==> src/rtl/apb_master_if.sv <==
// Command/response handshake plus APB requester bus for apb_master.
// The master modport is the apb_master view; the slave modport is the
// view of whatever drives commands and models the APB completer.
interface apb_master_if #(
  parameter int ADDR_W = 32,
  parameter int DATA_W = 32
);
  logic              cmd_valid;
  logic              cmd_ready;
  logic              cmd_write;
  logic [ADDR_W-1:0] cmd_addr;
  logic [DATA_W-1:0] cmd_wdata;
  logic              rsp_valid;
  logic [DATA_W-1:0] rsp_rdata;
  logic              rsp_err;
  logic              PSEL;
  logic              PENABLE;
  logic              PWRITE;
  logic [ADDR_W-1:0] PADDR;
  logic [DATA_W-1:0] PWDATA;
  logic [DATA_W-1:0] PRDATA;
  logic              PREADY;

  modport master (
    input  cmd_valid, cmd_write, cmd_addr, cmd_wdata, PRDATA, PREADY,
    output cmd_ready, rsp_valid, rsp_rdata, rsp_err,
           PSEL, PENABLE, PWRITE, PADDR, PWDATA
  );

  modport slave (
    output cmd_valid, cmd_write, cmd_addr, cmd_wdata, PRDATA, PREADY,
    input  cmd_ready, rsp_valid, rsp_rdata, rsp_err,
           PSEL, PENABLE, PWRITE, PADDR, PWDATA
  );
endinterface

==> src/rtl/apb_master.sv <==
// apb_master: single-command APB requester (IDLE -> SETUP -> ACCESS).
// One command in flight; a completion is reported with a one-cycle
// rsp_valid pulse. All outputs come straight from registers.
// Optional feature macro: APB_MASTER_TIMEOUT_EN -- aborts an ACCESS phase
// after TIMEOUT_CYCLES cycles without PREADY and reports rsp_err=1.
module apb_master #(
  parameter int ADDR_W         = 32,
  parameter int DATA_W         = 32,
  parameter int TIMEOUT_CYCLES = 16
) (
  input logic          PCLK,
  input logic          PRESET,
  apb_master_if.master bus
);

  typedef enum logic [1:0] {
    S_IDLE   = 2'd0,
    S_SETUP  = 2'd1,
    S_ACCESS = 2'd2
  } state_t;

  localparam logic [7:0] L_TIMEOUT = 8'(TIMEOUT_CYCLES);

  state_t            r_state;
  state_t            w_state_next;

  logic              r_cmd_ready, w_cmd_ready;
  logic              r_psel, w_psel;
  logic              r_penable, w_penable;
  logic              r_pwrite, w_pwrite;
  logic [ADDR_W-1:0] r_paddr, w_paddr;
  logic [DATA_W-1:0] r_pwdata, w_pwdata;
  logic              r_rsp_valid, w_rsp_valid;
  logic [DATA_W-1:0] r_rsp_rdata, w_rsp_rdata;

`ifdef APB_MASTER_TIMEOUT_EN
  logic              r_rsp_err, w_rsp_err;
  logic [7:0]        r_cnt, w_cnt;
  logic [7:0]        w_cnt_inc;

  assign w_cnt_inc = r_cnt + 8'd1;
`else
  // Timeout limit only matters when the watchdog is built in.
  logic              w_unused_timeout_cfg;
  assign w_unused_timeout_cfg = ^L_TIMEOUT;
`endif

  // State register.
  always_ff @(posedge PCLK or posedge PRESET) begin
    if (PRESET) begin
      r_state <= S_IDLE;
    end else begin
      r_state <= w_state_next;
    end
  end

  // Next state and next register values for every output.
  always_comb begin
    w_state_next = r_state;
    w_pwrite     = r_pwrite;
    w_paddr      = r_paddr;
    w_pwdata     = r_pwdata;
    w_rsp_valid  = 1'b0;
    w_rsp_rdata  = r_rsp_rdata;
`ifdef APB_MASTER_TIMEOUT_EN
    w_rsp_err    = 1'b0;
    w_cnt        = r_cnt;
`endif
    case (r_state)
      S_IDLE: begin
        if (bus.cmd_valid) begin
          w_state_next = S_SETUP;
          w_pwrite     = bus.cmd_write;
          w_paddr      = bus.cmd_addr;
          w_pwdata     = bus.cmd_wdata;
`ifdef APB_MASTER_TIMEOUT_EN
          w_cnt        = 8'd0;
`endif
        end else begin
          w_state_next = S_IDLE;
        end
      end
      S_SETUP: begin
        w_state_next = S_ACCESS;
      end
      S_ACCESS: begin
        if (bus.PREADY) begin
          // Completion: writes report zero data, reads capture PRDATA.
          w_state_next = S_IDLE;
          w_rsp_valid  = 1'b1;
          w_rsp_rdata  = r_pwrite ? '0 : bus.PRDATA;
        end else begin
`ifdef APB_MASTER_TIMEOUT_EN
          w_cnt = w_cnt_inc;
          if (w_cnt_inc >= L_TIMEOUT) begin
            w_state_next = S_IDLE;
            w_rsp_valid  = 1'b1;
            w_rsp_err    = 1'b1;
            w_rsp_rdata  = '0;
          end else begin
            w_state_next = S_ACCESS;
          end
`else
          w_state_next = S_ACCESS;
`endif
        end
      end
      default: begin
        w_state_next = S_IDLE;
      end
    endcase
    // Handshake/bus strobes follow the state being entered.
    w_cmd_ready = (w_state_next == S_IDLE);
    w_psel      = (w_state_next != S_IDLE);
    w_penable   = (w_state_next == S_ACCESS);
  end

  // Output registers.
  always_ff @(posedge PCLK or posedge PRESET) begin
    if (PRESET) begin
      r_cmd_ready <= 1'b1;
      r_psel      <= 1'b0;
      r_penable   <= 1'b0;
      r_pwrite    <= 1'b0;
      r_paddr     <= '0;
      r_pwdata    <= '0;
      r_rsp_valid <= 1'b0;
      r_rsp_rdata <= '0;
    end else begin
      r_cmd_ready <= w_cmd_ready;
      r_psel      <= w_psel;
      r_penable   <= w_penable;
      r_pwrite    <= w_pwrite;
      r_paddr     <= w_paddr;
      r_pwdata    <= w_pwdata;
      r_rsp_valid <= w_rsp_valid;
      r_rsp_rdata <= w_rsp_rdata;
    end
  end

`ifdef APB_MASTER_TIMEOUT_EN
  // Wait-state counter and error flag of the ACCESS watchdog.
  always_ff @(posedge PCLK or posedge PRESET) begin
    if (PRESET) begin
      r_cnt     <= 8'd0;
      r_rsp_err <= 1'b0;
    end else begin
      r_cnt     <= w_cnt;
      r_rsp_err <= w_rsp_err;
    end
  end

  assign bus.rsp_err = r_rsp_err;
`else
  assign bus.rsp_err = 1'b0;
`endif

  assign bus.cmd_ready = r_cmd_ready;
  assign bus.PSEL      = r_psel;
  assign bus.PENABLE   = r_penable;
  assign bus.PWRITE    = r_pwrite;
  assign bus.PADDR     = r_paddr;
  assign bus.PWDATA    = r_pwdata;
  assign bus.rsp_valid = r_rsp_valid;
  assign bus.rsp_rdata = r_rsp_rdata;

endmodule

==> src/flat_wrapper.sv <==
// flat-port wrapper written by rule: the top's interface ports become plain ports
module apb_master_flat 
#(
  parameter int ADDR_W         = 32,
  parameter int DATA_W         = 32,
  parameter int TIMEOUT_CYCLES = 16
)
  (PCLK, PRESET, bus_cmd_valid, bus_cmd_write, bus_cmd_addr, bus_cmd_wdata, bus_PRDATA, bus_PREADY, bus_cmd_ready, bus_rsp_valid, bus_rsp_rdata, bus_rsp_err, bus_PSEL, bus_PENABLE, bus_PWRITE, bus_PADDR, bus_PWDATA);
  apb_master_if #(.ADDR_W(ADDR_W), .DATA_W(DATA_W)) bus_i ();
  input logic PCLK;
  input logic PRESET;
  input wire logic [$bits(bus_i.cmd_valid)-1:0] bus_cmd_valid;
  input wire logic [$bits(bus_i.cmd_write)-1:0] bus_cmd_write;
  input wire logic [$bits(bus_i.cmd_addr)-1:0] bus_cmd_addr;
  input wire logic [$bits(bus_i.cmd_wdata)-1:0] bus_cmd_wdata;
  input wire logic [$bits(bus_i.PRDATA)-1:0] bus_PRDATA;
  input wire logic [$bits(bus_i.PREADY)-1:0] bus_PREADY;
  output wire logic [$bits(bus_i.cmd_ready)-1:0] bus_cmd_ready;
  output wire logic [$bits(bus_i.rsp_valid)-1:0] bus_rsp_valid;
  output wire logic [$bits(bus_i.rsp_rdata)-1:0] bus_rsp_rdata;
  output wire logic [$bits(bus_i.rsp_err)-1:0] bus_rsp_err;
  output wire logic [$bits(bus_i.PSEL)-1:0] bus_PSEL;
  output wire logic [$bits(bus_i.PENABLE)-1:0] bus_PENABLE;
  output wire logic [$bits(bus_i.PWRITE)-1:0] bus_PWRITE;
  output wire logic [$bits(bus_i.PADDR)-1:0] bus_PADDR;
  output wire logic [$bits(bus_i.PWDATA)-1:0] bus_PWDATA;
  assign bus_i.cmd_valid = bus_cmd_valid;
  assign bus_i.cmd_write = bus_cmd_write;
  assign bus_i.cmd_addr = bus_cmd_addr;
  assign bus_i.cmd_wdata = bus_cmd_wdata;
  assign bus_i.PRDATA = bus_PRDATA;
  assign bus_i.PREADY = bus_PREADY;
  assign bus_cmd_ready = bus_i.cmd_ready;
  assign bus_rsp_valid = bus_i.rsp_valid;
  assign bus_rsp_rdata = bus_i.rsp_rdata;
  assign bus_rsp_err = bus_i.rsp_err;
  assign bus_PSEL = bus_i.PSEL;
  assign bus_PENABLE = bus_i.PENABLE;
  assign bus_PWRITE = bus_i.PWRITE;
  assign bus_PADDR = bus_i.PADDR;
  assign bus_PWDATA = bus_i.PWDATA;
  apb_master #(.ADDR_W(ADDR_W), .DATA_W(DATA_W), .TIMEOUT_CYCLES(TIMEOUT_CYCLES)) u_core (.PCLK(PCLK), .PRESET(PRESET), .bus(bus_i));
endmodule
==> config.mk <==
export PLATFORM = asap7
export DESIGN_NAME = apb_master_flat
export DESIGN_NICKNAME = d
export VERILOG_FILES = /design/src/rtl/apb_master_if.sv /design/src/rtl/apb_master.sv /design/src/flat_wrapper.sv
export SDC_FILE = /design/constraint.sdc
export NUM_CORES = 1
export LEC_CHECK = 0
export ABC_AREA = 1
export BUFFER_PORTS_ARGS = -buffer_cell BUFx3_ASAP7_75t_R
export CORE_ASPECT_RATIO = 0.8
export CORE_MARGIN = 2
export CORE_UTILIZATION = 50
export CORNER = TC
export CTS_CLUSTER_DIAMETER = 40
export DETAILED_ROUTE_END_ITERATION = 10
export PLACE_DENSITY = 0.79
export SYNTH_ARGS = -nofsm -noshare
export SYNTH_HDL_FRONTEND = slang
export SYNTH_SLANG_ARGS = --single-unit
==> constraint.sdc <==
# times in ps, capacitances in fF
create_clock -name PCLK -period 490 [get_ports PCLK]
set_input_delay 49 -clock PCLK [delete_from_list [all_inputs] [get_ports PCLK]]
set_output_delay 49 -clock PCLK [all_outputs]
set_load 1 [all_outputs]
**Word level (Yosys, flattened, before mapping)**

Cells that the tools add are included.

- Output and inout bits: 102
- Bits in registers: 103
- Logic and storage cells: 23
- Input port bits: 101

- Reduce and logical (&&, ||, !) cells: 5
- Equality and inequality tests: 3
- Mux-type cells: 6

Operators with widths:

| cell | count |
|---|---|
| two-way mux 32 bit | 1 |
| case mux 2 bit (3 select lines) | 1 |
| equality test 2 bit (second input constant) | 2 |
| zero test 2 bit | 2 |
| AND reduction 2 bit | 2 |
| two-way mux 1 bit | 3 |
| equality test 2 x 1 -> 1 bit (second input constant) | 1 |
| two-way mux 2 bit | 1 |
| nonzero test 2 bit | 1 |

**Depth between registers and ports, before layout**

Gate-level depths: netlist (run 1).

- Depth in word-level cells: 3
- Depth in mapped cells: 6
- Depth with buffers taken out: 4

**Least setup slack after synthesis (run 1)**

No wires, ideal clock.

- Path type: register to register
- From: register u_core.bus.PENABLE (netlist name)
- To: register u_core.r_paddr[10], in the netlist u_core.bus.PADDR[10]
- Data arrival time: 203.0 ps
- Setup time: 23.6 ps
- Path buffers: 2
- Period minus slack after synthesis: 226.6 ps
- Slack: 263.4 ps
- Cell stages (with the launch flop): 6
- Data required time: 466.4 ps
- Cell sequence: DFFASRHQNx1 > NAND2x2 > BUFx3 > BUFx2 > OAI21x1 > OAI21x1

RTL lines:

| item | line | source |
|---|---|---|
| end signal: assignment | apb_master.sv:134 | `r_paddr <= w_paddr;` |
| end: declaration | apb_master.sv:31 | `logic [ADDR_W-1:0] r_paddr, w_paddr;` |

**Worst setup path in the final report (run 1)**

- From: register u_core.r_pwrite, in the netlist u_core.bus.PWRITE
- To: output bus_PWRITE

RTL lines:

| item | line | source |
|---|---|---|
| start: declaration | apb_master.sv:30 | `logic r_pwrite, w_pwrite;` |
| start signal: assignment | apb_master.sv:133 | `r_pwrite <= w_pwrite;` |
| end: declaration | flat_wrapper.sv:24 | `output wire logic [$bits(bus_i.PWRITE)-1:0] bus_PWRITE;` |

No word-level cell between the ends.

==> results.ini, run 1 <==
[floorplan]
fp.dieW_um=17.9
start_util_pct=51.8
fp.dieH_um=15.2
io_pins=203
die_area_um2=272
fp-row-count=40
core_area_um2=150

[routing]
drt_first_iter_violations=122
dr.pass1.iters=4
antenna_left=0
route.detailed.drc=0
wl_um=1880
drt-vias-per-instance=5.75
num_vias=5802
wl_per_cell_um=1.86

[worst_setup_path]
cp_max_fo=33
worstPathRequired_ps=441
path_class=register to output pin
setup.worst_path.end_class=output pin
worst_r2r_path_depth=5
critical_path_arrival_ps=286
crit_path_start_kind=register

[logic_synthesis]
ys_types=16
synth_warnings=1
synthCells=576
ys_ff_latch=102
avgSynthCellArea_um2=0.135
ys_seq_area_share_pct=49.8
syn_area_um2=77.7

[sta]
holdWs_ps=12.7
setup_tns_ps=0
post-route-min-period_ps=335
rsz0062_at_grt=false
setup_viol=0
max_freq_mhz=2990
fin_crit_sh_pct=68.4
worst_slew_pin_slew_ps=261
clock_skew_ps=3.82
finalMaxSlewViolations=0
hold_violations=0
slew-limit-headroom_pct=18.5

[placed_design]
placed_cell_area_um2=99.7
io_buffers=201
dp_hpwl_um=1420
place.gp.congestion=0.578

[clocking]
cts_setup_buffers=0
htree_levels=3
insertion_delay_ps=65
clock-sinks=102
clockRootBuffer=BUFx4
holdBufCountCts=66
cts_tree=done
cts_buffers=9
post_cts_resized=0
cts_buffer_depth=2
clk_pin_slew_worst_paths_ps=27

[flow_run]
cap_violations=0

[hold_path]
hold_class=primary input to register
whs_path_depth=4

[global_route]
grt.total_usage_pct=8.45
grt.overflow.total=0
grt_pass1_vias=5673
grt_pass1_wl_um=2980
grt_max_degree=81

[cells_and_area]
area_growth_pct=36.4
layout-drive-gt1-share_pct=35.1
post-route-util_pct=70.7
final_nets=1027
antenna_cells=0
final_cell_mix=203 x BUFx3, 168 x INVx1, 131 x OAI21x1
final_common_cell=BUFx3
final_cell_area_um2=106

[pwr]
power.leakage_nw=70.4
power_density_mw_per_mm2=12400
irDropWorstVdd_mv=4.42

[run_status]
outcome=finished, final reports clean

[where the power goes]
| group | leakage (nW) | switching, mW | internal, mW |
|---|---|---|---|
| sequential | 17.8 | 0.0465 | 0.420 |
| clock | 1.76 | 0.0750 | 0.0517 |
| combinational | 50.8 | 0.406 | 0.316 |
| total | 70.4 | 0.527 | 0.788 |
[Yosys cell counts]
cell         count  area [um^2]
AND2x2          33         2.89
INVx1          170         7.44
BUFx2           22         1.60
NOR2x2           1        0.146
BUFx3            4        0.350
AOI21x1         33         3.85
NAND3x1          1        0.160
OAI21x1        131         15.3
TIEHIx1          1       0.0437
TIELOx1          1       0.0437
BUFx4f           1        0.117
NOR2x1          65         5.69
DFFASRHQNx1    102         38.7
NAND2x2          1        0.146
INVx2            2        0.117
BUFx6f           8         1.17
[routing by layer]
metal  share of wire (%)  wire (um)  global-route usage, %  vias up
M1                     -          -                      -     2282
M2                    33        614                   17.0     2984
M3                    47        873                   16.2      398
M4                    13        239                   4.66      138
M5                   8.0        150                   3.85        0
M6                     0          0                      0        0
M7                     0          0                      0        -
[sequential cells by signal, indices dropped and copies added, names as in the netlist]
| name | count |
|---|---|
| u_core.bus.PADDR | 32 |
| u_core.bus.PENABLE | 1 |
| u_core.bus.PSEL | 1 |
| u_core.bus.PWDATA | 32 |
| u_core.bus.PWRITE | 1 |
| u_core.bus.cmd_ready | 1 |
| u_core.bus.rsp_rdata | 32 |
| u_core.bus.rsp_valid | 1 |
| u_core.r_state | 1 |
[worst max-delay path, cell delays in order, from the launching register on]
cell and delay [ps]:
DFFASRHQNx1 144, INVx1 43, BUFx3 31
[area by class of cell]
type / count / area [um^2]
fillers: 765 / 43.9
multi-input cells: 265 / 28.2
well taps: 80 / 2.33
clock inverters: 1 / 0.0729
tie cells: 103 / 4.51
clock buffers: 13 / 1.41
flip-flops and latches: 102 / 38.7
repair buffers: 273 / 23.2
inverters: 172 / 7.61
[cells by family after synthesis]
logic type,synth area share [%]
other cells,0.113
buf+inv,13.9
simple gates,11.6
compound gates,24.6
flops,49.8
[stage by stage]
stage / setup WS (ps) / power (mW) / std cells
2_1_floorplan: 52.1 / 0.955 / 677
5_1_grt: 136 / 1.38 / 1009
3_3_place_gp: 175 / 1.18 / 929
4_1_cts: 147 / 1.33 / 1009
6_report: 155 / 1.31 / 1009
3_5_place_dp: 170 / 1.20 / 929
[worst paths after layout]
check | from | to | slack (ps)
setup / recovery | u_core.bus.PWRITE$_DFFE_PP0P_ | bus_PWRITE | 155
hold / removal | bus_cmd_addr[12] | u_core.bus.PADDR[12]$_DFFE_PP0P_ | 13
setup reg to reg | u_core.bus.PENABLE$_DFF_PP0_ | u_core.bus.PADDR[19]$_DFFE_PP0P_ | 196
hold reg to reg | u_core.bus.PWDATA[21]$_DFFE_PP0P_ | u_core.bus.PWDATA[21]$_DFFE_PP0P_ | 64
max in group asynchronous | PRESET | u_core.bus.rsp_rdata[5]$_DFFE_PP0P_ | 331
min in group asynchronous | PRESET | u_core.bus.PWDATA[14]$_DFFE_PP0P_ | 24
Note: power is estimated with default switching activity, not from simulation.
==> run 2, diff against run 1 <==
==> constraint.sdc (replaced) <==
# times in ps, capacitances in fF
create_clock -name PCLK -period 350 [get_ports PCLK]
set_input_delay 35 -clock PCLK [delete_from_list [all_inputs] [get_ports PCLK]]
set_output_delay 35 -clock PCLK [all_outputs]
set_load 1 [all_outputs]
==> run 2 against run 1 <==
Against the previous run: die area stayed put; combinational power grew 46%; non-clock buffer count up 101; critical path type is now register to register; largest cell class unchanged.
==> results.ini, run 2 (same netlist as run 1, synthesis figures left out) <==
[floorplan]
die_area_um2=272
fp-row-count=40
start_util_pct=51.8
fp.dieH_um=15.2
fp.dieW_um=17.9
io_pins=203
core_area_um2=150

[hold_path]
holdPathEnd=u_core.bus.rsp_rdata[13]$_DFFE_PP0P_
whs_path_depth=4
min_from=bus_PRDATA[13]
hold_class=primary input to register

[clocking]
cts_tree=done
cts_setup_buffers=0
insertion_delay_ps=65
clk_pin_slew_worst_paths_ps=28
cts_buffer_depth=2
holdBufCountCts=159
clockRootBuffer=BUFx4
cts_buffers=9
post_cts_resized=0
htree_levels=3
clock-sinks=102

[worst_setup_path]
path_class=register to register
setup.worst_path.end_class=register
cp_max_fo=33
reg2reg_to=u_core.bus.rsp_rdata[31]$_DFFE_PP0P_
reg2reg_from=u_core.bus.PENABLE$_DFF_PP0_
crit_path_start_kind=register
critical_path_arrival_ps=312
r2r_slack_ps=86
worst_r2r_path_depth=5
worstPathRequired_ps=398

[routing]
antenna_left=0
dr.pass1.iters=4
route.m4.wl_um=250
route.detailed.drc=0
wl_per_cell_um=1.86
drt_first_iter_violations=94
drt-vias-per-instance=5.86
m3RoutedLength_um=1050
num_vias=6508
wl_um=2070
wirelength_m2_um=600

[placed_design]
place.gp.congestion=0.566
placed_cell_area_um2=100
dp_hpwl_um=1440
pre_cts_ws_ps=95.9
io_buffers=201
dp.cells=933

[cells_and_area]
area_growth_pct=46.1
regArea_um2=38.7
instances_no_fill=1111
layout-drive-gt1-share_pct=41.5
multi_input_area_um2=28.2
final_cell_area_um2=113
final_nets=1128
antenna_cells=0
final_common_cell=BUFx3
post-route-util_pct=75.7
fillers=694
final_cell_mix=206 x BUFx3, 168 x INVx1, 164 x BUFx2

[sta]
clock_skew_ps=4.14
finalMaxSlewViolations=0
post-route-min-period_ps=264
holdWs_ps=4.34
setup_tns_ps=0
worst_slew_pin_slew_ps=293
setup_viol=0
hold_violations=0
slew-limit-headroom_pct=8.30
max_freq_mhz=3790
fin_crit_sh_pct=75.4
timing.final.ws_setup_ps=86.1
rsz0062_at_grt=false

[global_route]
grt_pass1_wl_um=3250
grt_max_degree=68
grt.total_usage_pct=9.26
grt_pass1_vias=6265
grt.overflow.total=0

[pwr]
irDropWorstVdd_mv=6.04
power_density_mw_per_mm2=16500
power.leakage_nw=77.5
total_power_mw=1.88

[flow_run]
cap_violations=0

[run_status]
outcome=finished, final reports clean

## run 2: where the power goes
part,total (mW),internal (mW),leakage (nW),switching (mW)
Sequential,0.646,0.588,17.8,0.0575
Combinational,1.05,0.458,57.8,0.589
Clock,0.185,0.0744,1.92,0.110
Total,1.88,1.12,77.5,0.757
## run 2: area by class of cell
cell class                      instances  share of cell area (%)
Clock buffer                           12                    1.21
Clock inverter                          3                   0.193
Inverter                              172                    6.71
Multi-Input combinational cell        265                    24.8
Sequential cell                       102                    34.1
Tap cell                               80                    2.06
Tie cell                              103                    3.97
Timing Repair Buffer                  374                    27.0
## run 2: how the worst max path moves through the flow
stage                                              from                                    to
after detailed placement    u_core.r_state[0]$_DFF_PP0_      u_core.bus.PADDR[22]$_DFFE_PP0P_
after CTS                 u_core.bus.PWRITE$_DFFE_PP0P_                            bus_PWRITE
final                      u_core.bus.PENABLE$_DFF_PP0_  u_core.bus.rsp_rdata[31]$_DFFE_PP0P_
after floorplan                                  PRESET        u_core.bus.cmd_ready$_DFF_PP1_
after global routing       u_core.bus.PENABLE$_DFF_PP0_      u_core.bus.PWDATA[8]$_DFFE_PP0P_
after global placement      u_core.r_state[0]$_DFF_PP0_      u_core.bus.PWDATA[7]$_DFFE_PP0P_
## run 2: routing by layer
layer / vias to the layer above / share of wire (%) / GRT usage (%)
M4: 142 / 12 / 4.38
M5: 0 / 7.9 / 4.40
M2: 3412 / 29 / 17.0
M7: - / 0 / 0
M6: 0 / 0 / 0
M3: 469 / 51 / 19.6
M1: 2485 / - / -
## run 2: critical path: stages, from the launching register on
cell         delay, ps
DFFASRHQNx1         79
INVx2               21
NAND3x1             15
BUFx3               60
NOR2x1              31
NOR2x1              15
==> run 3, diff against run 2 <==
--- a/config.mk
+++ b/config.mk
@@ -5,7 +5,7 @@
 export SDC_FILE = /design/constraint.sdc
 export NUM_CORES = 1
 export LEC_CHECK = 0
-export ABC_AREA = 1
+export ABC_AREA = 0
 export BUFFER_PORTS_ARGS = -buffer_cell BUFx3_ASAP7_75t_R
 export CORE_ASPECT_RATIO = 0.8
 export CORE_MARGIN = 2
@@ -13,7 +13,7 @@
 export CORNER = TC
 export CTS_CLUSTER_DIAMETER = 40
 export DETAILED_ROUTE_END_ITERATION = 10
-export PLACE_DENSITY = 0.79
+export PLACE_DENSITY = 0.81
 export SYNTH_ARGS = -nofsm -noshare
 export SYNTH_HDL_FRONTEND = slang
 export SYNTH_SLANG_ARGS = --single-unit
==> constraint.sdc (replaced) <==
# times in ps, capacitances in fF
create_clock -name PCLK -period 250 [get_ports PCLK]
set_input_delay 25 -clock PCLK [delete_from_list [all_inputs] [get_ports PCLK]]
set_output_delay 25 -clock PCLK [all_outputs]
set_load 1 [all_outputs]
==> run 3 against run 2 <==
Against the previous run: routed wire length is 11% lower; worst hold slack worse by 1.6 ps; sequential share of layout area is 5.2 points higher; register-to-register slack worse by 76 ps; design area is 13% lower; power is 35% higher; area after synthesis is 11% lower; non-clock buffer count is 91 lower; cell count is 17% lower; critical path type unchanged; critical endpoint is now u_core.bus.PADDR[29]$_DFFE_PP0P_; largest power group unchanged.
==> results.ini, run 3 <==
[floorplan]
fp.dieH_um=14.5
io_pins=203
fp.dieW_um=17.1
die_area_um2=248
fp-row-count=38
core_area_um2=134
start_util_pct=51.5

[sta]
worst_slew_pin_slew_ps=83.9
max_freq_mhz=4170
post-route-min-period_ps=240
hold_violations=0
setup_tns_ps=0
setup_viol=0
fin_crit_sh_pct=95.9
clock_skew_ps=4.03
slew-limit-headroom_pct=73.8
finalMaxSlewViolations=0
holdWs_ps=2.78
rsz0062_at_grt=false

[logic_synthesis]
ys_ff_latch=102
synth.top_cells.by_area=DFFASRHQNx1 56%, OA21x2 14%, OR2x2 8.4%
avgSynthCellArea_um2=0.146
ys_types=20
async_flop_share_pct=100
synth_warnings=1
synthFlopType=DFFASRHQNx1
yosysTopAreaCell=DFFASRHQNx1
synth.most_common_cell=INVx1
netlist_top_cells_count=103 x INVx1, 102 x DFFASRHQNx1, 97 x OA21x2, 66 x OR2x2
ys_seq_area_share_pct=56.2
syn_area_um2=68.8
synthCells=471
synth_top_area_share_pct=56.2

[clocking]
cts_tree=done
insertion_delay_ps=65
cts_buffers=9
clk_pin_slew_worst_paths_ps=27
clock-sinks=102
clockRootBuffer=BUFx4
cts_buffer_depth=2
cts_setup_buffers=0
htree_levels=3

[routing]
m3RoutedLength_um=821
antenna_left=0
route.m4.wl_um=296
drt-vias-per-instance=5.91
num_vias=5431
wirelength_m2_um=623
wl_per_cell_um=2.01
route.detailed.drc=0
dr.pass1.iters=5
wl_um=1850
drt_first_iter_violations=145

[worst_setup_path]
cp_max_fo=29
worstPathRequired_ps=298
critical_path_arrival_ps=288
path_class=register to register
setup.worst_path.end_class=register
crit_path_start_kind=register

[cells_and_area]
layout-drive-gt1-share_pct=59.2
area_growth_pct=43.0
fillers=662
final_common_cell=BUFx3
antenna_cells=0
final_cell_mix=208 x BUFx3, 102 x INVx1, 102 x DFFASRHQNx1, 102 x TIEHIx1, 97 x OA21x2
final_nets=939

[hold_path]
hold_class=primary input to async pin

[run_status]
outcome=finished, final reports clean

[placed_design]
place.gp.congestion=0.571
dp_hpwl_um=1400
io_buffers=201

[global_route]
grt.total_usage_pct=8.99
grt_max_degree=44
grt_pass1_wl_um=2870
grt_pass1_vias=5238
grt.overflow.total=0

[pwr]
irDropWorstVdd_mv=7.77
power.leakage_nw=76.0
power_density_mw_per_mm2=25700

[flow_run]
cap_violations=0

run 3: layout make-up:
class,count,area [um^2],share of cell area [%]
clock buffer,15,1.90,1.93
inverter,105,4.67,4.74
timing repair buffer,283,24.1,24.5
sequential,102,38.7,39.3
tap,76,2.22,2.25
multi-input combinational,234,22.2,22.6
clock inverter,1,0.102,0.104
tie,103,4.51,4.58
run 3: timing repair:
action | 4_1_cts | 5_1_grt
hold endpoints to repair | 88 | 1
setup endpoints to repair | 0 | 1
gates resized for setup | 0 | 1
hold buffers | 68 | 1
run 3: stage by stage:
stage,cell area [um^2],power (mW),setup WS [ps],std cells,util [%]
2_1_floorplan,73.2,1.77,29.8,572,-
3_3_place_gp,91.3,2.22,22.3,834,68.4
3_5_place_dp,91.3,2.23,17.8,834,68.4
4_1_cts,98.3,2.54,6.54,918,73.6
5_1_grt,98.4,2.62,2.31,919,73.7
6_report,98.4,2.53,10.2,919,73.7
run 3: path summary, 6_finish.rpt:
kind / startpoint / end / slack [ps] / depth (start not counted)
max: u_core.bus.PENABLE$_DFF_PP0_ / u_core.bus.PADDR[29]$_DFFE_PP0P_ / 10 / 4
min: PRESET / u_core.bus.rsp_rdata[11]$_DFFE_PP0P_ / 3 / 4
max reg2reg: u_core.bus.PENABLE$_DFF_PP0_ / u_core.bus.PADDR[29]$_DFFE_PP0P_ / 10 / 4
min reg2reg: u_core.bus.rsp_rdata[30]$_DFFE_PP0P_ / u_core.bus.rsp_rdata[30]$_DFFE_PP0P_ / 71 / 2
max in group asynchronous: PRESET / u_core.bus.PADDR[10]$_DFFE_PP0P_ / 156 / 5
min in group PCLK: bus_cmd_valid / u_core.bus.cmd_ready$_DFF_PP1_ / 4 / 4
run 3: routing by layer:
layer	GRT usage [%]	part of all wire, %	up-vias
M4	6.38	16	107
M1	-	-	2046
M2	18.7	34	2836
M6	0	0	0
M3	16.5	44	442
M5	3.03	5.7	0
M7	0	0	-
run 3: kinds of logic (layout without fill, tap and decap cells):
kind of cell    after synthesis  in the layout  synth area share (%)
simple gates                134            134                  17.5
buf+inv                     133            404                  11.3
flops                       102            102                  56.2
compound gates              100            100                  14.8
other cells                   2            103                 0.127
run 3: critical path, stage by stage, from the launching register on:
cell and delay, ps:
DFFASRHQNx1 88, NAND3x2 29, BUFx3 47, OR2x2 32
OA21x2 22
run 3: power breakdown:
part | leakage [nW] | total (mW) | switching [mW] | internal (mW)
Sequential | 18.9 | 0.932 | 0.0791 | 0.853
Clock | 2.53 | 0.293 | 0.152 | 0.141
Combinational | 54.5 | 1.30 | 0.561 | 0.741
Total | 76.0 | 2.53 | 0.792 | 1.74
